### src/rtl/load_wakeup_spec_ctrl_pkg.sv
// Shared types for the load speculative wake-up controller.
// ROB tags carry a wrap bit in the MSB for age comparison.
package load_wakeup_spec_ctrl_pkg;

  localparam int ROB_W        = 6;
  localparam int PREG_W       = 7;
  localparam int LOAD_LAT_DEF = 2;

  typedef struct packed {
    logic             valid;
    logic [ROB_W-1:0] rob_tag;
  } branch_flush_t;

  typedef struct packed {
    logic              valid;
    logic [ROB_W-1:0]  rob_tag;
    logic [PREG_W-1:0] pdst;
    logic              pred_hit;
  } load_spec_entry_t;

  typedef enum logic {
    LW_RUN   = 1'b0,
    LW_STALL = 1'b1
  } lw_state_e;

  // True when tag is younger than the mispredicted branch.
  function automatic logic IsBrROBKill(
    input branch_flush_t    f,
    input logic [ROB_W-1:0] tag
  );
    logic same_wrap;
    logic kill;
    same_wrap = (f.rob_tag[ROB_W-1] == tag[ROB_W-1]);
    if (same_wrap)
      kill = f.rob_tag[ROB_W-2:0] < tag[ROB_W-2:0];
    else
      kill = f.rob_tag[ROB_W-2:0] > tag[ROB_W-2:0];
    return f.valid && kill;
  endfunction

endpackage

### src/rtl/load_wakeup_spec_ctrl_hit_predictor.sv
// Saturating hit/miss counter; MSB is the hit prediction.
// Resets to all ones (strongly predict hit).
module load_hit_predictor #(
  parameter int CNT_W = 2
) (
  input  logic clk,
  input  logic rst,
  input  logic upd_hit,
  input  logic upd_miss,
  output logic hit_predict
);

  localparam logic [CNT_W-1:0] CNT_MAX = '1;

  logic [CNT_W-1:0] cnt;

  always_ff @(posedge clk) begin
    if (rst)
      cnt <= CNT_MAX;
    else if (upd_hit && cnt != CNT_MAX)
      cnt <= cnt + 1'b1;
    else if (upd_miss && cnt != '0)
      cnt <= cnt - 1'b1;
  end

  assign hit_predict = cnt[CNT_W-1];

endmodule

### src/rtl/load_wakeup_spec_ctrl.sv
// Speculative load wake-up: hit prediction, shadow pipe,
// resolve and miss-stall FSM driving the replay buffer.
module load_wakeup_spec_ctrl
  import load_wakeup_spec_ctrl_pkg::*;
#(
  parameter int LOAD_LAT = LOAD_LAT_DEF,
  parameter int CNT_W    = 2
) (
  input  logic              clk,
  input  logic              rst,
  input  branch_flush_t     recovery_flush_BCAST,
  input  logic              load_issue_valid,
  input  logic [ROB_W-1:0]  load_issue_rob_tag,
  input  logic [PREG_W-1:0] load_issue_pdst,
  input  logic              dcache_resp_valid,
  input  logic              dcache_resp_hit,
  input  logic [ROB_W-1:0]  dcache_resp_rob_tag,
  input  logic              refill_done,
  output logic              spec_wakeup_valid,
  output logic [PREG_W-1:0] spec_wakeup_pdst,
  output logic              real_wakeup_valid,
  output logic [PREG_W-1:0] real_wakeup_pdst,
  output logic              load_wake_up_predict_failed,
  output logic              load_wake_up_failed_stall,
  output logic              load_depend_replay,
  output logic              hit_predict
);

  load_spec_entry_t  sh_q [LOAD_LAT];
  load_spec_entry_t  sh_d [LOAD_LAT];
  load_spec_entry_t  tail;
  load_spec_entry_t  new_e;

  lw_state_e         state_q;
  lw_state_e         state_d;
  logic [ROB_W-1:0]  lat_tag_q;
  logic [ROB_W-1:0]  lat_tag_d;
  logic [PREG_W-1:0] lat_pdst_q;
  logic [PREG_W-1:0] lat_pdst_d;
  logic              lat_pred_q;
  logic              lat_pred_d;

  logic              tail_live;
  logic              resp_hit;
  logic              res_hit;
  logic              res_miss;

  logic              spec_v_d;
  logic [PREG_W-1:0] spec_pdst_d;
  logic              real_v_d;
  logic [PREG_W-1:0] real_pdst_d;
  logic              pf_d;
  logic              rep_d;

  load_hit_predictor #(
    .CNT_W(CNT_W)
  ) u_pred (
    .clk        (clk),
    .rst        (rst),
    .upd_hit    (res_hit),
    .upd_miss   (res_miss),
    .hit_predict(hit_predict)
  );

  // A flushed tail never resolves, so it never trains the counter.
  always_comb begin
    tail      = sh_q[LOAD_LAT-1];
    tail_live = tail.valid
             && !IsBrROBKill(recovery_flush_BCAST, tail.rob_tag);
    resp_hit  = dcache_resp_valid && dcache_resp_hit
             && (dcache_resp_rob_tag == tail.rob_tag);
    res_hit   = tail_live && resp_hit;
    res_miss  = tail_live && !resp_hit;
  end

  always_comb begin
    new_e.valid    = load_issue_valid
                  && (state_q == LW_RUN)
                  && !res_miss
                  && !IsBrROBKill(recovery_flush_BCAST,
                                  load_issue_rob_tag);
    new_e.rob_tag  = load_issue_rob_tag;
    new_e.pdst     = load_issue_pdst;
    new_e.pred_hit = hit_predict;

    sh_d[0] = new_e;
    for (int i = 1; i < LOAD_LAT; i++) begin
      sh_d[i] = sh_q[i-1];
      if (res_miss
          || IsBrROBKill(recovery_flush_BCAST, sh_q[i-1].rob_tag))
        sh_d[i].valid = 1'b0;
    end

    spec_v_d    = new_e.valid && hit_predict;
    spec_pdst_d = spec_v_d ? load_issue_pdst : '0;
  end

  always_comb begin
    state_d     = state_q;
    lat_tag_d   = lat_tag_q;
    lat_pdst_d  = lat_pdst_q;
    lat_pred_d  = lat_pred_q;
    real_v_d    = 1'b0;
    real_pdst_d = '0;
    pf_d        = 1'b0;
    rep_d       = 1'b0;
    unique case (state_q)
      LW_RUN: begin
        if (res_hit && !tail.pred_hit) begin
          real_v_d    = 1'b1;
          real_pdst_d = tail.pdst;
        end
        if (res_miss) begin
          state_d    = LW_STALL;
          lat_tag_d  = tail.rob_tag;
          lat_pdst_d = tail.pdst;
          lat_pred_d = tail.pred_hit;
          pf_d       = tail.pred_hit;
        end
      end
      LW_STALL: begin
        if (IsBrROBKill(recovery_flush_BCAST, lat_tag_q)) begin
          state_d = LW_RUN;
        end else if (refill_done) begin
          state_d     = LW_RUN;
          real_v_d    = 1'b1;
          real_pdst_d = lat_pdst_q;
          rep_d       = lat_pred_q;
        end
      end
      default: state_d = LW_RUN;
    endcase
  end

  always_ff @(posedge clk) begin
    if (rst) begin
      state_q                     <= LW_RUN;
      lat_tag_q                   <= '0;
      lat_pdst_q                  <= '0;
      lat_pred_q                  <= 1'b0;
      for (int i = 0; i < LOAD_LAT; i++)
        sh_q[i]                   <= '0;
      spec_wakeup_valid           <= 1'b0;
      spec_wakeup_pdst            <= '0;
      real_wakeup_valid           <= 1'b0;
      real_wakeup_pdst            <= '0;
      load_wake_up_predict_failed <= 1'b0;
      load_wake_up_failed_stall   <= 1'b0;
      load_depend_replay          <= 1'b0;
    end else begin
      state_q                     <= state_d;
      lat_tag_q                   <= lat_tag_d;
      lat_pdst_q                  <= lat_pdst_d;
      lat_pred_q                  <= lat_pred_d;
      for (int i = 0; i < LOAD_LAT; i++)
        sh_q[i]                   <= sh_d[i];
      spec_wakeup_valid           <= spec_v_d;
      spec_wakeup_pdst            <= spec_pdst_d;
      real_wakeup_valid           <= real_v_d;
      real_wakeup_pdst            <= real_pdst_d;
      load_wake_up_predict_failed <= pf_d;
      load_wake_up_failed_stall   <= (state_d == LW_STALL);
      load_depend_replay          <= rep_d;
    end
  end

  // Issue queue must hold loads while a miss is outstanding.
  a_no_issue_in_stall: assert property (
    @(posedge clk) disable iff (rst)
    !(load_issue_valid && state_q == LW_STALL)
  );

endmodule
### config.mk
export PLATFORM = asap7
export DESIGN_NAME = load_wakeup_spec_ctrl
export DESIGN_NICKNAME = d
export VERILOG_FILES = /design/src/rtl/load_wakeup_spec_ctrl_pkg.sv /design/src/rtl/load_wakeup_spec_ctrl_hit_predictor.sv /design/src/rtl/load_wakeup_spec_ctrl.sv
export SDC_FILE = /design/constraint.sdc
export NUM_CORES = 1
export LEC_CHECK = 0
export BUFFER_PORTS_ARGS = -buffer_cell BUFx2_ASAP7_75t_R
export CAP_MARGIN = 0
export CORE_UTILIZATION = 49
export CORNER = BC
export CTS_CLUSTER_DIAMETER = 8
export DETAILED_ROUTE_END_ITERATION = 12
export PLACE_DENSITY = 0.75
export RECOVER_POWER = 50
export SLEW_MARGIN = 25
export SYNTH_ARGS = -nofsm -noshare
export SYNTH_HDL_FRONTEND = slang
export SYNTH_SLANG_ARGS = --single-unit
### constraint.sdc
# times in ps, capacitances in fF
create_clock -name clk -period 290 [get_ports clk]
set_clock_uncertainty 5 [all_clocks]
set_input_delay 58 -clock clk [delete_from_list [all_inputs] [get_ports clk]]
set_output_delay 58 -clock clk [all_outputs]
set_load 5 [all_outputs]
### asap7_excerpts/config.mk
# Some lines of asap7/config.mk
# The design's config.mk overrides what is set with ?=.
export DONT_USE_CELLS          = *x1p*_ASAP7* *xp*_ASAP7*
export DONT_USE_CELLS          += SDF* ICG*
export IO_PLACER_H             ?= M4
export IO_PLACER_V             ?= M5
export PLACE_DENSITY ?= 0.60
export MIN_ROUTING_LAYER       ?= M2
export MIN_CLK_ROUTING_LAYER   ?= M4
export MAX_ROUTING_LAYER       ?= M7
### asap7_excerpts/tech.lef
# Some lines of asap7/lef/asap7_tech_1x_201209.lef
LAYER M2
  TYPE ROUTING ;
  DIRECTION HORIZONTAL ;
  WIDTH 0.018 ;
  PITCH 0.045 0.036 ;
END M2
LAYER M3
  TYPE ROUTING ;
  DIRECTION VERTICAL ;
  PITCH 0.036 ;
  WIDTH 0.018 ;
END M3
LAYER M4
  TYPE ROUTING ;
  DIRECTION HORIZONTAL ;
  PITCH 0.048 ;
  WIDTH 0.024 ;
END M4
LAYER M5
  TYPE ROUTING ;
  DIRECTION VERTICAL ;
  PITCH 0.048 ;
  WIDTH 0.024 ;
END M5
LAYER M6
  TYPE ROUTING ;
  DIRECTION HORIZONTAL ;
  PITCH 0.064 ;
  WIDTH 0.032 ;
END M6
LAYER M7
  TYPE ROUTING ;
  DIRECTION VERTICAL ;
  PITCH 0.064 ;
  WIDTH 0.032 ;
  TYPE ROUTING ;
  DIRECTION VERTICAL ;
END M7
# Some lines of asap7/lef/asap7sc7p5t_28_R_1x_220121a.lef
SITE asap7sc7p5t
  CLASS CORE ;
  SIZE 0.054 BY 0.270 ;
END asap7sc7p5t
### asap7_excerpts/setRC.tcl
# Some lines of asap7/setRC.tcl
# kohm/um and fF/um, for estimates until the routed wires are extracted.
set_layer_rc -layer M2 -resistance 4.62311E-02 -capacitance 1.84542E-01
set_layer_rc -layer M3 -resistance 3.63251E-02 -capacitance 1.53955E-01
set_layer_rc -layer M4 -resistance 2.03083E-02 -capacitance 1.89434E-01
set_layer_rc -layer M5 -resistance 1.93005E-02 -capacitance 1.71593E-01
set_layer_rc -layer M6 -resistance 1.18619E-02 -capacitance 1.76146E-01
set_layer_rc -layer M7 -resistance 1.25311E-02 -capacitance 1.47030E-01
set_wire_rc -signal -resistance 3.23151E-02 -capacitance 1.73323E-01
set_wire_rc -clock -resistance 5.13971E-02 -capacitance 1.44549E-01
### asap7_excerpts/cells.lib
/* Excerpt of the cell library that the flow read, with its values unchanged. Cells: for some kinds
   of gate, the type with the most total area after synthesis of the first run. Some cells of the
   worst setup path after layout of the first run are included. Delay tables are given for some arcs
   of that path. Of an arc's conditions, only those that set its delay on the path are kept. All
   files have the units and conditions of the first. Other cells, attributes and tables are omitted.
   */
/* asap7/lib/NLDM/asap7sc7p5t_AO_RVT_FF_nldm_211120.lib.gz */
library (asap7sc7p5t_AO_RVT_FF_nldm_211120) {
  delay_model : table_lookup;
  capacitive_load_unit (1,ff);
  leakage_power_unit : "1pW";
  time_unit : "1ps";
  voltage_unit : "1V";
  nom_temperature : 0;
  nom_voltage : 0.77;
  operating_conditions (PVT_0P77V_0C) {
    process : 1;
    temperature : 0;
    voltage : 0.77;
  }
  cell (AOI221x1_ASAP7_75t_R) {
    area : 0.20412;
    leakage_power () {
      value : 61.2019;
    }
    pin (Y) {
      direction : output;
      function : "(!A1 * !B1 * !C) + (!A1 * !B2 * !C) + (!A2 * !B1 * !C) + (!A2 * !B2 * !C)";
    }
    pin (A1) {
      direction : input;
      capacitance : 0.975663;
    }
    pin (A2) {
      direction : input;
      capacitance : 0.929709;
    }
    pin (B1) {
      direction : input;
      capacitance : 0.978058;
    }
    pin (B2) {
      direction : input;
      capacitance : 0.937198;
    }
    pin (C) {
      direction : input;
      capacitance : 0.953341;
    }
  }
}
/* asap7/lib/NLDM/asap7sc7p5t_OA_RVT_FF_nldm_211120.lib.gz */
library (asap7sc7p5t_OA_RVT_FF_nldm_211120) {
  lu_table_template (delay_template_7x7_x1) {
    variable_1 : input_net_transition;
    variable_2 : total_output_net_capacitance;
  }
  cell (OAI22x1_ASAP7_75t_R) {
    area : 0.1458;
    pin (Y) {
      direction : output;
      function : "(!A1 * !A2) + (!B1 * !B2)";
      timing () {
        related_pin : "B1";
        timing_sense : negative_unate;
        timing_type : combinational;
        when : "(A1 * A2 * !B2)";
        cell_rise (delay_template_7x7_x1) {
          index_1 ("5, 10, 20, 40, 80, 160, 320");
          index_2 ("0.72, 1.44, 2.88, 5.76, 11.52, 23.04, 46.08");
          values ( \
            "9.0792, 10.9483, 14.6566, 22.0105, 36.6441, 65.8861, 124.342", \
            "10.254, 12.1332, 15.8606, 23.193, 37.9026, 67.1224, 125.562", \
            "12.2839, 14.3653, 18.1812, 25.6283, 40.3101, 69.5932, 128.066", \
            "15.2941, 17.7938, 22.257, 30.334, 44.9173, 74.4118, 132.763", \
            "19.7736, 22.8673, 28.218, 37.8692, 54.45, 84.0904, 142.478", \
            "26.6238, 30.4431, 37.1808, 49.0682, 68.8373, 102.357, 162.346", \
            "37.1931, 42.0847, 50.809, 65.5356, 90.0604, 130.354, 199.011" \
          );
        }
      }
    }
    pin (A1) {
      direction : input;
      capacitance : 1.19764;
    }
    pin (A2) {
      direction : input;
      capacitance : 1.33519;
    }
    pin (B1) {
      direction : input;
      capacitance : 1.10439;
    }
    pin (B2) {
      direction : input;
      capacitance : 1.24926;
    }
  }
}
/* asap7/lib/NLDM/asap7sc7p5t_SIMPLE_RVT_FF_nldm_211120.lib.gz */
library (asap7sc7p5t_SIMPLE_RVT_FF_nldm_250407) {
  lu_table_template (delay_template_7x7) {
    variable_1 : input_net_transition;
    variable_2 : total_output_net_capacitance;
  }
  cell (AND2x2_ASAP7_75t_R) {
    area : 0.08748;
    cell_leakage_power : 91.3895;
    leakage_power () {
      value : 91.3895;
    }
    pin (Y) {
      direction : output;
      function : "(A * B)";
    }
    pin (A) {
      direction : input;
      capacitance : 0.565527;
    }
    pin (B) {
      direction : input;
      capacitance : 0.577011;
    }
  }
  cell (AND5x1_ASAP7_75t_R) {
    area : 0.11664;
    pin (Y) {
      direction : output;
      function : "(A * B * C * D * E)";
      timing () {
        related_pin : "C";
        timing_sense : positive_unate;
        timing_type : combinational;
        cell_rise (delay_template_7x7) {
          index_1 ("5, 10, 20, 40, 80, 160, 320");
          index_2 ("5.76, 11.52, 23.04, 46.08, 92.16, 184.32, 368.64");
          values ( \
            "42.0192, 57.9313, 88.3999, 148.833, 269.489, 510.75, 993.306", \
            "42.8791, 58.7997, 89.2705, 149.676, 270.37, 511.614, 994.171", \
            "44.4403, 60.3535, 90.8422, 151.249, 271.946, 513.191, 995.749", \
            "47.2935, 63.2605, 93.7601, 154.182, 274.875, 516.116, 998.684", \
            "51.4765, 67.6837, 98.357, 158.784, 279.461, 520.728, 1003.24", \
            "57.4804, 73.706, 104.501, 165.255, 285.93, 527.17, 1009.67", \
            "65.9414, 82.4223, 113.256, 173.961, 295.052, 536.36, 1018.71" \
          );
        }
      }
    }
    pin (A) {
      direction : input;
      capacitance : 0.565781;
    }
    pin (B) {
      direction : input;
      capacitance : 0.521039;
    }
    pin (C) {
      direction : input;
      capacitance : 0.519626;
    }
    pin (D) {
      direction : input;
      capacitance : 0.519304;
    }
    pin (E) {
      direction : input;
      capacitance : 0.560405;
    }
  }
}
/* asap7/lib/NLDM/asap7sc7p5t_SEQ_RVT_FF_nldm_220123.lib */
library (asap7sc7p5t_SEQ_RVT_FF_nldm_220123) {
  lu_table_template (delay_template_7x7) {
    variable_1 : input_net_transition;
    variable_2 : total_output_net_capacitance;
  }
  cell (DFFHQNx1_ASAP7_75t_R) {
    area : 0.2916;
    leakage_power () {
      value : 150.698;
    }
    pin (QN) {
      direction : output;
      function : "IQN";
      timing () {
        related_pin : "CLK";
        timing_sense : non_unate;
        timing_type : rising_edge;
        cell_rise (delay_template_7x7) {
          index_1 ("5, 10, 20, 40, 80, 160, 320");
          index_2 ("0.72, 1.44, 2.88, 5.76, 11.52, 23.04, 46.08");
          values ( \
            "33.7549, 37.0862, 42.5329, 51.6495, 67.6078, 98.0141, 158.312", \
            "35.3278, 38.6193, 44.0722, 53.2093, 69.1807, 99.5755, 159.863", \
            "37.8917, 41.225, 46.6707, 55.7888, 71.7458, 102.15, 162.447", \
            "41.5975, 44.9369, 50.3807, 59.4977, 75.4545, 105.863, 166.15", \
            "46.4214, 49.7606, 55.2055, 64.3239, 80.2705, 110.691, 170.977", \
            "52.6827, 56.0193, 61.4665, 70.5944, 86.5556, 116.977, 177.287", \
            "60.1412, 63.481, 68.9239, 78.0464, 94.0076, 124.42, 184.711" \
          );
        }
      }
    }
    pin (CLK) {
      direction : input;
      capacitance : 0.52201;
    }
    pin (D) {
      direction : input;
      capacitance : 0.62135;
    }
    ff (IQN,IQNN) {
      clocked_on : "CLK";
      next_state : "!D";
    }
  }
}
After elaboration in Yosys (flattened, before gate mapping)
Memories as Yosys holds them, arrays and structs flattened.
Cells that the tools add are included.
W data, S select, Z words.
{"block": "classes", "eq_ne": 6, "n_mux": 25, "n_reduce_logical": 28, "n_bitwise": 6, "n_addsub": 2, "magnitude_cmp": 8}
{"cell": "$mux W15", "n": 2}
{"cell": "$mux W7", "n": 3}
{"cell": "$gt A5 B5 Y1", "n": 4}
{"cell": "$lt A5 B5 Y1", "n": 4}
{"cell": "$logic_and A1 B1 Y1", "n": 16}
{"cell": "$mux W1", "n": 15}
{"cell": "$pmux W7 S2", "n": 1}
{"cell": "$eq A6 B6 Y1", "n": 1}
{"cell": "$logic_not A1 Y1", "n": 5}
{"cell": "$eq A1 B1 Y1", "n": 4}
{"cell": "$mux W2", "n": 2}
{"cell": "$not A1 Y1", "n": 4}
{"cell": "$pmux W1 S2", "n": 2}
{"cell": "$reduce_bool A2 Y1", "n": 2}
{"cell": "$reduce_or A4 Y1", "n": 1}
{"cell": "$reduce_or A3 Y1", "n": 1}
{"cell": "$add A2 B1 Y2 const B", "n": 1}
{"cell": "$ne A2 B2 Y1 const B", "n": 1}
{"cell": "$or A1 B1 Y1", "n": 2}
{"cell": "$reduce_and A2 Y1", "n": 1}
{"cell": "$reduce_or A2 Y1", "n": 1}
{"cell": "$sub A2 B1 Y2 const B", "n": 1}
{"cell": "$logic_or A1 B1 Y1", "n": 1}
{"block": "totals", "n_memories": 1, "wordCells": 87, "reg_bits": 35, "ramBits": 30, "in_bits": 32, "out_inout_bits": 20}
{"name": "sh_q", "depth": 2, "width": 15, "read_ports": 2, "rd_clocked_by_memory_dff": 0, "wr": 2, "line": "load_wakeup_spec_ctrl.sv:29", "rtl": "load_spec_entry_t sh_q [LOAD_LAT];"}

Depth between registers and ports, before layout
Gate-level depths: netlist of the first run.
{"block": "depth", "word_depth": 12, "ltp_mapped": 9, "mapped_depth_nobuf": 6}

By module
Synthesis of the first run repeated with hierarchy kept, for this count alone.
{"block": "hier_totals", "hier_cells": 292, "hier_area_um2": 41.072}
{"mod": "load_wakeup_spec_ctrl", "cells_per_inst": 280, "area_each_um2": 39.628, "instances": 1, "seq_area_each_um2": 18.371}
{"mod": "load_hit_predictor", "cells_per_inst": 12, "area_each_um2": 1.443, "instances": 1, "seq_area_each_um2": 0.583}

Worst setup path before layout of the first run
Ideal clock, no wire load.
{"block": "synth_path", "path_kind": "register to register", "startpoint": "memory sh_q[0][24] (netlist bit)", "endpoint": "register real_wakeup_pdst[0]", "slack_ps": 59.4, "arrival_time_ps": 212.3, "setup_time_ps": 13.3, "n_path_buf": 2, "stages_incl_launch_ff": 9, "synth_period_minus_slack_ps": 230.6, "required_time_ps": 271.7, "path_cell_list": "DFFHQNx1 -> XOR2x2 -> AND5x1 -> AND4x1 -> BUFx3 -> INVx1 -> OR5x1 -> BUFx3 -> OAI22x1"}
{"item": "from (decl)", "line": "load_wakeup_spec_ctrl.sv:29"}
{"item": "to (signal assigned)", "line": "load_wakeup_spec_ctrl.sv:160", "rtl": "real_wakeup_pdst <= real_pdst_d;"}
{"item": "to (decl)", "line": "load_wakeup_spec_ctrl.sv:22", "rtl": "output logic [PREG_W-1:0] real_wakeup_pdst,"}

The excerpt's cells in the synthesized netlist of the first run
{"cell": "DFFHQNx1", "n": 65, "area_um2": 18.954}
{"cell": "AND2x2", "n": 33, "area_um2": 2.887}
{"cell": "AOI221x1", "n": 14, "area_um2": 2.858}
{"cell": "OAI22x1", "n": 8, "area_um2": 1.166}
{"cell": "AND5x1", "n": 2, "area_um2": 0.233}
{"cell": "other types (34)", "n": 164, "area_um2": 16.330}
{"cell": "all cells", "n": 286, "area_um2": 42.428}

Slew, load and delay along the final worst setup path of the first run
With extracted wires. A load is pins plus wire; the timer also models wire resistance, so a delay can differ from the table's value at that load.
{"block": "layout_launch", "path_kind": "register to register", "launch_clk_at_ps": 46.9}
{"cell": "DFFHQNx1", "pins": "CLK to QN", "edges": "rise to rise", "input_wire_delay_ps": 0.0, "input_transition_ps": 28.5, "fanout": 5, "load_cap_fF": 5.55, "cell_delay_ps": 56.3, "out_arrival_ps": 103.2}
{"cell": "XOR2x2", "pins": "A to Y", "edges": "rise to rise", "input_wire_delay_ps": 0.8, "input_transition_ps": 42.0, "fanout": 1, "load_cap_fF": 0.86, "cell_delay_ps": 30.6, "out_arrival_ps": 134.6}
{"cell": "AND5x1", "pins": "C to Y", "edges": "rise to rise", "input_wire_delay_ps": 0.1, "input_transition_ps": 7.6, "fanout": 1, "load_cap_fF": 0.87, "cell_delay_ps": 29.0, "out_arrival_ps": 163.6}
{"cell": "AND4x1", "pins": "D to Y", "edges": "rise to rise", "input_wire_delay_ps": 0.1, "input_transition_ps": 12.9, "fanout": 2, "load_cap_fF": 2.13, "cell_delay_ps": 27.5, "out_arrival_ps": 191.2}
{"cell": "INVx1", "pins": "A to Y", "edges": "rise to fall", "input_wire_delay_ps": 0.4, "input_transition_ps": 19.2, "fanout": 1, "load_cap_fF": 0.70, "cell_delay_ps": 7.2, "out_arrival_ps": 198.9}
{"cell": "OR5x1", "pins": "D to Y", "edges": "fall to fall", "input_wire_delay_ps": 0.1, "input_transition_ps": 8.2, "fanout": 8, "load_cap_fF": 10.05, "cell_delay_ps": 58.7, "out_arrival_ps": 257.6}
{"cell": "OAI22x1", "pins": "B1 to Y", "edges": "fall to rise", "input_wire_delay_ps": 1.4, "input_transition_ps": 61.3, "fanout": 1, "load_cap_fF": 0.67, "cell_delay_ps": 17.5, "out_arrival_ps": 276.5}
{"block": "layout_path_end", "arrival_time_ps": 276.6, "required_time_ps": 318.1, "slack_ps": 41.5}

==> reports/qor.yml, run 1 <==
grt_overflow_total: 0
dieArea_um2: 128
required_ps: 318
hpwl_um: 515
yosysWarnings: 1
critPathArrivalTime_ps: 277
port_buffers: 51
num_rows: 34
rsz0062_at_grt: "no"
drv_slew: 0
avgSynthCellArea_um2: 0.148
min_period_over_period: 0.857
worstSetupEndpointType: "register"
post_cts_resize_count: 0
fmax_mhz: 4020
antenna_cells: 0
clk_pin_slew_ps: 29
fp.dieH_um: 11.3
crit_type: "reg -> reg"
cp-startpoint: "sh_q[0][24]"
nFillCells: 449
power_density_nw_per_um2: 14400
mostFrequentLayoutCell: "DFFHQNx1"
drt-initial-drc-count: 82
final_nets: 369
hold_viol: 0
wl_per_cell_um: 1.65
cts_setup_buffers: 0
final.min_clock_period_ps: 249
wl_m4_um: 47
seq_area_frac_synth: 0.447
cts_hold_buffers: 0
vias: 2602
grt_pass1_wl_um: 1120
final_cell_mix: "DFFHQNx1 (65), BUFx2 (62), INVx1 (34), AND2x2 (33), NOR2x1 (24)"
p_leak_uw: 0.0287
viasPerCell: 6.35
m2Wirelength_um: 262
dr.pass1.iters: 3
cts_max_level: 3
maxSlewHeadroom: 0.712
multi_input_area_um2: 20.1
worstMarginPinSlew_ps: 92.1
r2r-start: "sh_q[0][24]"
startpoint_type: "register"
regToRegSetupSlack_ps: 41
clock-root-buffer: "BUFx2"
place_ws_ps: 27.7
synthArstFlopShare: 0
fin_ws_ps: 41.5
clock_latency_ps: 47
wl_m3_um: 326
initial_core_util: 0.501
setup_tns_ps: 0
globalplace.congestion: 0.550
grt_usage: 0.0694
ys_ff_latch: 65
outcome: "finished clean"
hold_class: "in -> reg"
design.core.area_um2: 84.8
grt_max_degree: 20
final_layout_size_suffix_gt1_frac: 0.424
ys.flop_type: "DFFHQNx1"
ir_worst_vdd_uv: 3520
r2r-end: "real_wakeup_pdst[0]"
totalWireLength_um: 678
cts_tree: "built"
ff2ff_path_depth: 6
syn2layout_area_growth_pct: 14.3
cts_buffer_depth: 2
synth_fp_nets: 318
io_pins: 52
synth.distinct_cells: 39
cts.sinks: 65
syn_area_um2: 42.4
setup_violations: 0
cp_max_fo: 8
cts-buffers-inserted: 9
die-width_um: 11.3
syn_inst: 286
drc: 0
fin_total_pwr_uw: 696
grt_pass1_vias: 2607
ant_nets: 0
cap_violations: 0
crit_path_end: "real_wakeup_pdst[0]"
regArea_um2: 19.0
synthesized netlist by cell type (2+ instances only):
master | instances | area share
OR2x2 | 4 | 0.0082
BUFx4f | 2 | 0.0055
OA21x2 | 4 | 0.0096
AO31x2 | 2 | 0.011
NAND2x1 | 4 | 0.0082
OAI21x1 | 4 | 0.011
AND4x1 | 10 | 0.024
BUFx2 | 9 | 0.015
OA22x2 | 2 | 0.0069
AO22x1 | 3 | 0.0093
BUFx3 | 5 | 0.010
BUFx6f | 2 | 0.0069
XOR2x2 | 9 | 0.034
AND3x1 | 4 | 0.0082
INVx1 | 34 | 0.035
DFFHQNx1 | 65 | 0.45
MAJx2 | 2 | 0.0062
OR2x4 | 2 | 0.0055
AOI211x1 | 2 | 0.0082
AO211x2 | 2 | 0.011
AOI221x1 | 14 | 0.067
AO21x1 | 5 | 0.010
OR3x1 | 6 | 0.012
AOI21x1 | 4 | 0.011
XNOR2x1 | 2 | 0.0082
OA211x2 | 5 | 0.014
NOR2x1 | 24 | 0.049
AND5x1 | 2 | 0.0055
AO221x1 | 2 | 0.0069
OAI22x1 | 8 | 0.027
XNOR2x2 | 3 | 0.011
AND2x2 | 33 | 0.068
registers in the layout (all words and copies together), names as in the netlist:
register	cells
state_q	1
lat_pdst_q	7
u_pred.cnt	2
sh_q	30
spec_wakeup_pdst	7
load_depend_replay	1
real_wakeup_valid	1
load_wake_up_predict_failed	1
lat_pred_q	1
real_wakeup_pdst	7
spec_wakeup_valid	1
lat_tag_q	6
final cells by class:
cell class,count,share of cell area
multi-input cells,168,0.414
clock inverters,4,0.00842
well taps,68,0.0409
repair buffers,59,0.0917
clock buffers,12,0.0231
inverters,34,0.0307
flip-flops and latches,65,0.391
cell families (layout without fill, tap and decap cells):
group / count (synthesis) / after routing / share of synthesized area
compound gates: 59 / 59 / 0.212
xor+xnor: 14 / 14 / 0.0536
fa+ha+maj: 2 / 2 / 0.00619
buf+inv: 53 / 109 / 0.0794
flops: 65 / 65 / 0.447
simple gates: 93 / 93 / 0.202
critical path, stage by stage, from the launching register on:
cell	delay, ps
DFFHQNx1	56
XOR2x2	31
AND5x1	29
AND4x1	27
INVx1	7
OR5x1	59
OAI22x1	17
stage by stage:
stage          instances  hold slack (ps)   util  instance area (µm²)
6_report             410             15.0  0.572                 48.5
5_1_grt              410             11.8  0.572                 48.5
4_1_cts              410             14.1  0.573                 48.5
3_5_place_dp         394             28.1  0.555                 47.0
3_3_place_gp         394             28.0  0.555                 47.0
2_1_floorplan        286             27.7      -                 42.4
layer usage:
| metal | part of all wire | vias to the layer above | global-route usage |
|---|---|---|---|
| M1 | - | 1070 | - |
| M3 | 0.48 | 115 | 0.136 |
| M6 | 0 | 0 | 0 |
| M2 | 0.39 | 1374 | 0.146 |
| M7 | 0 | - | 0 |
| M4 | 0.069 | 43 | 0.0273 |
| M5 | 0.062 | 0 | 0.0326 |
how the worst min path moves through the flow:
stage	startpoint	endpoint	slack, ps	depth (start not counted)
2_1_floorplan	sh_q[0][0]	sh_q[0][15]	28	1
4_1_cts	load_issue_pdst[5]	spec_wakeup_pdst[5]	14	2
3_5_place_dp	sh_q[0][7]	sh_q[0][22]	28	1
6_report	load_issue_pdst[5]	spec_wakeup_pdst[5]	15	2
3_3_place_gp	sh_q[0][4]	sh_q[0][19]	28	1
5_1_grt	load_issue_pdst[6]	spec_wakeup_pdst[6]	12	2
where the power goes:
group / internal (µW) / total [µW] / switching (µW)
Sequential: 353 / 366 / 12.6
Combinational: 53.0 / 104 / 50.8
Clock: 92.5 / 227 / 134
No activity file was read; power rests on OpenSTA's default activity.
==> run 2: changes to the inputs <==
==> constraint.sdc (replaced) <==
# times in ps, capacitances in fF
create_clock -name clk -period 280 [get_ports clk]
set_clock_uncertainty 5 [all_clocks]
set_input_delay 56 -clock clk [delete_from_list [all_inputs] [get_ports clk]]
set_output_delay 56 -clock clk [all_outputs]
set_load 5 [all_outputs]
==> reports/qor.yml, run 2 (synthesized netlist as in run 1, its figures left out) <==
outcome: "finished clean"
ant_nets: 0
design.core.area_um2: 84.8
mostFrequentLayoutCell: "DFFHQNx1"
fin_ws_ps: 35.6
dieArea_um2: 128
worstSetupEndpointType: "register"
critPathArrivalTime_ps: 273
cts_hold_buffers: 0
cts-buffers-inserted: 9
crit_type: "reg -> reg"
grt_overflow_total: 0
worstMarginPinSlew_ps: 95.1
drc: 0
final.min_clock_period_ps: 244
fmax_mhz: 4090
path_cells: "XOR2x2, AND5x1, AND4x1, INVx1, OR5x1, OAI22x1"
slowest_stage: "OR5x1"
cts_buffer_depth: 2
io_pins: 52
wl_m3_um: 307
num_rows: 34
cts.sinks: 65
largest_register_ffs: 30
clock_latency_ps: 46
drv_slew: 0
required_ps: 309
power_density_nw_per_um2: 15500
wl_per_cell_um: 1.60
fp.dieH_um: 11.3
hpwl_um: 514
drt-initial-drc-count: 58
multi_input_area_um2: 20.1
port_buffers: 51
rsz0062_at_grt: "no"
cts_tree: "built"
maxSlewHeadroom: 0.703
totalWireLength_um: 658
wl_m4_um: 45
slowest_delay_ps: 58
dr.pass1.iters: 3
grt_pass1_wl_um: 1080
final_nets: 370
startpoint_type: "register"
hold_viol: 0
post_cts_resize_count: 0
top_register: "sh_q"
clock-root-buffer: "BUFx2"
m2Wirelength_um: 260
clk_pin_slew_ps: 26
final_cell_mix: "DFFHQNx1 (65), BUFx2 (63), INVx1 (34), AND2x2 (33), NOR2x1 (24)"
cap_violations: 0
grt_pass1_vias: 2470
cts_setup_buffers: 0
die-width_um: 11.3
initial_core_util: 0.501
min_period_over_period: 0.873
regArea_um2: 19.0
dr.max_layer_used: "M5"
setup_tns_ps: 0
viasPerCell: 6.16
vias: 2531
final_layout_size_suffix_gt1_frac: 0.426
syn2layout_area_growth_pct: 15.0
cp_max_fo: 8
ir_worst_vdd_uv: 4310
grt_usage: 0.0682
cts_max_level: 3
p_leak_uw: 0.0290
grt_max_degree: 20
place_ws_ps: 21.8
setup_violations: 0
globalplace.congestion: 0.521
nFillCells: 454
antenna_cells: 0
hold_class: "in -> reg"
-- run 2: cell count changes in the layout (fill, tap and decap cells not counted) --
| cell | previous run | this run |
|---|---|---|
| BUFx24 | 0 | 1 |
| INVx6 | 2 | 1 |
| BUFx2 | 62 | 63 |
| INVx3 | 1 | 2 |
| BUFx4f | 2 | 1 |
| BUFx3 | 5 | 6 |
| BUFx6f | 1 | 0 |
-- run 2: layout make-up --
| type | count | area share |
|---|---|---|
| timing repair buffer | 60 | 0.0914 |
| sequential | 65 | 0.388 |
| inverter | 34 | 0.0305 |
| multi-input combinational | 168 | 0.412 |
| clock buffer | 12 | 0.0296 |
| tap | 68 | 0.0406 |
| clock inverter | 4 | 0.00747 |
-- run 2: path summary, 6_finish.rpt --
| kind | depth (start not counted) | to | slack, ps | start |
|---|---|---|---|---|
| worst max-delay path | 6 | real_wakeup_pdst[6] | 36 | sh_q[0][24] |
| worst min-delay path | 2 | spec_wakeup_pdst[2] | 13 | load_issue_pdst[2] |
| worst min register to register | 1 | sh_q[0][19] | 26 | sh_q[0][4] |
| worst max register to register | 6 | real_wakeup_pdst[6] | 36 | sh_q[0][24] |
-- run 2: critical path, delay by kind of cell (launching register included) --
| kind | cells | cell delay [ps] |
|---|---|---|
| AND/OR/NAND/NOR | 3 | 114 |
| buffers and inverters | 1 | 7 |
| XOR/XNOR | 1 | 30 |
| flip-flops | 1 | 56 |
| AO/OA/AOI/OAI | 1 | 17 |
-- run 2: per-stage QoR --
stage | cells | area (µm²) | power [µW] | util | hold slack, ps
6_report | 411 | 48.8 | 757 | 0.576 | 12.7
5_1_grt | 411 | 48.8 | 777 | 0.576 | 8.87
4_1_cts | 411 | 48.8 | 761 | 0.576 | 11.7
3_5_place_dp | 395 | 47.0 | 500 | 0.555 | 28.3
3_3_place_gp | 395 | 47.0 | 499 | 0.555 | 28.0
2_1_floorplan | 286 | 42.4 | 479 | - | 27.7
-- run 2: power breakdown --
group          total [µW]  internal, µW  switching (µW)
registers             379           366            12.9
logic                 107          54.8            52.0
clock network         272           133             139
-- run 2: layer usage --
layer,global-route usage,vias to the layer above
M1,-,1071
M2,0.145,1322
M3,0.130,94
M4,0.0222,44
M5,0.0400,0
M6,0,0
M7,0,-
==> run 3: changes to the inputs <==
--- a/config.mk
+++ b/config.mk
@@ -11,7 +11,7 @@
 export CORNER = BC
 export CTS_CLUSTER_DIAMETER = 8
 export DETAILED_ROUTE_END_ITERATION = 12
-export PLACE_DENSITY = 0.75
+export PLACE_DENSITY = 0.72
 export RECOVER_POWER = 50
 export SLEW_MARGIN = 25
 export SYNTH_ARGS = -nofsm -noshare
==> constraint.sdc (replaced) <==
# times in ps, capacitances in fF
create_clock -name clk -period 280 [get_ports clk]
set_clock_uncertainty 5 [all_clocks]
set_input_delay 70 -clock clk [delete_from_list [all_inputs] [get_ports clk]]
set_output_delay 70 -clock clk [all_outputs]
set_load 5 [all_outputs]
==> reports/qor.yml, run 3 (synthesized netlist as in run 1, its figures left out) <==
clk_pin_slew_ps: 27
clock-root-buffer: "BUFx2"
initial_core_util: 0.501
drv_slew: 0
grt_overflow_total: 0
cts-buffers-inserted: 9
worstSetupEndpointType: "output pin"
grt_pass1_vias: 2649
p_leak_uw: 0.0297
grt_pass1_wl_um: 1160
viasPerCell: 6.28
ant_nets: 0
cts_tree: "built"
cts.sinks: 65
required_ps: 205
final.min_clock_period_ps: 235
slowest_delay_ps: 47
m2Wirelength_um: 265
grt_usage: 0.0718
final_util: 0.583
path_cells: "INVx1, BUFx2"
hold_class: "reg -> reg"
drt-initial-drc-count: 59
startpoint_type: "register"
wl_m3_um: 330
wl_per_cell_um: 1.65
ir_worst_vdd_uv: 4800
nFillCells: 468
setup_violations: 0
cts_setup_buffers: 0
die-width_um: 11.3
totalWireLength_um: 685
worstMarginPinSlew_ps: 75.2
fmax_mhz: 4250
vias: 2600
clock_latency_ps: 46
io_pins: 52
top_register: "sh_q"
cp_max_fo: 12
outcome: "finished clean"
grt_max_degree: 20
min_period_over_period: 0.841
design.core.area_um2: 84.8
setup_tns_ps: 0
post_cts_resize_count: 0
final_nets: 373
cts_buffer_depth: 2
port_buffers: 51
maxSlewHeadroom: 0.765
globalplace.congestion: 0.524
fp.dieH_um: 11.3
crit_type: "reg -> out"
cts_max_level: 3
rsz0062_at_grt: "no"
slowest_stage: "DFFHQNx1"
final_cell_mix: "DFFHQNx1 (65), BUFx2 (63), INVx1 (34), AND2x2 (33), NOR2x1 (24)"
final_layout_size_suffix_gt1_frac: 0.431
hold_viol: 0
wl_m4_um: 50
syn2layout_area_growth_pct: 16.5
power_density_nw_per_um2: 15500
dieArea_um2: 128
antenna_cells: 0
largest_register_ffs: 30
critPathArrivalTime_ps: 160
cap_violations: 0
dr.pass1.iters: 3
drc: 0
hpwl_um: 523
num_rows: 34
cts_hold_buffers: 0
mostFrequentLayoutCell: "DFFHQNx1"
[run 3: metal layers]
layer	track usage	vias to the layer above	part of all wire
M1	-	1076	-
M2	0.149	1368	0.39
M3	0.146	115	0.48
M4	0.0244	41	0.073
M5	0.0330	0	0.054
M6	0	0	0
M7	0	-	0
[run 3: area by class of cell]
type                       instances  area (µm²)  area share
clock inverter                     3       0.510      0.0103
multi-input combinational        168        20.1       0.407
inverter                          34        1.49      0.0301
tap                               68        1.98      0.0401
sequential                        65        19.0       0.383
timing repair buffer              63        4.84      0.0979
clock buffer                      13        1.56      0.0316
[run 3: final timing paths]
kind | from | cells past startpoint | slack, ps | end
worst max register to register | sh_q[0][24] | 7 | 45 | real_wakeup_pdst[0]
worst min-delay path | sh_q[0][3] | 1 | 26 | sh_q[0][18]
worst max-delay path | u_pred.cnt[1] | 2 | 45 | hit_predict
worst min register to register | sh_q[0][3] | 1 | 26 | sh_q[0][18]
[run 3: where the power goes]
part           internal [µW]  switching [µW]  leakage (µW)
Clock                    140             139       0.00149
Combinational           55.6            53.5        0.0177
Sequential               366            12.0        0.0105
Total                    561             205        0.0297
[run 3: stage by stage]
step	total power, µW	worst slack (ps)	area, µm²	instances	hold WS, ps
finish	766	44.6	49.4	414	25.7
global route	787	37.5	49.4	414	24.1
CTS	769	44.0	49.5	414	25.8
detailed placement	501	14.6	47.4	398	28.1
global placement	500	14.8	47.4	398	28.0
floorplan	479	23.3	42.4	286	27.7
[run 3: worst max-delay path: cells and delay by family, from the launching register on]
| kind | cells | cell delay [ps] |
|---|---|---|
| buffers and inverters | 2 | 66 |
| flip-flops | 1 | 47 |
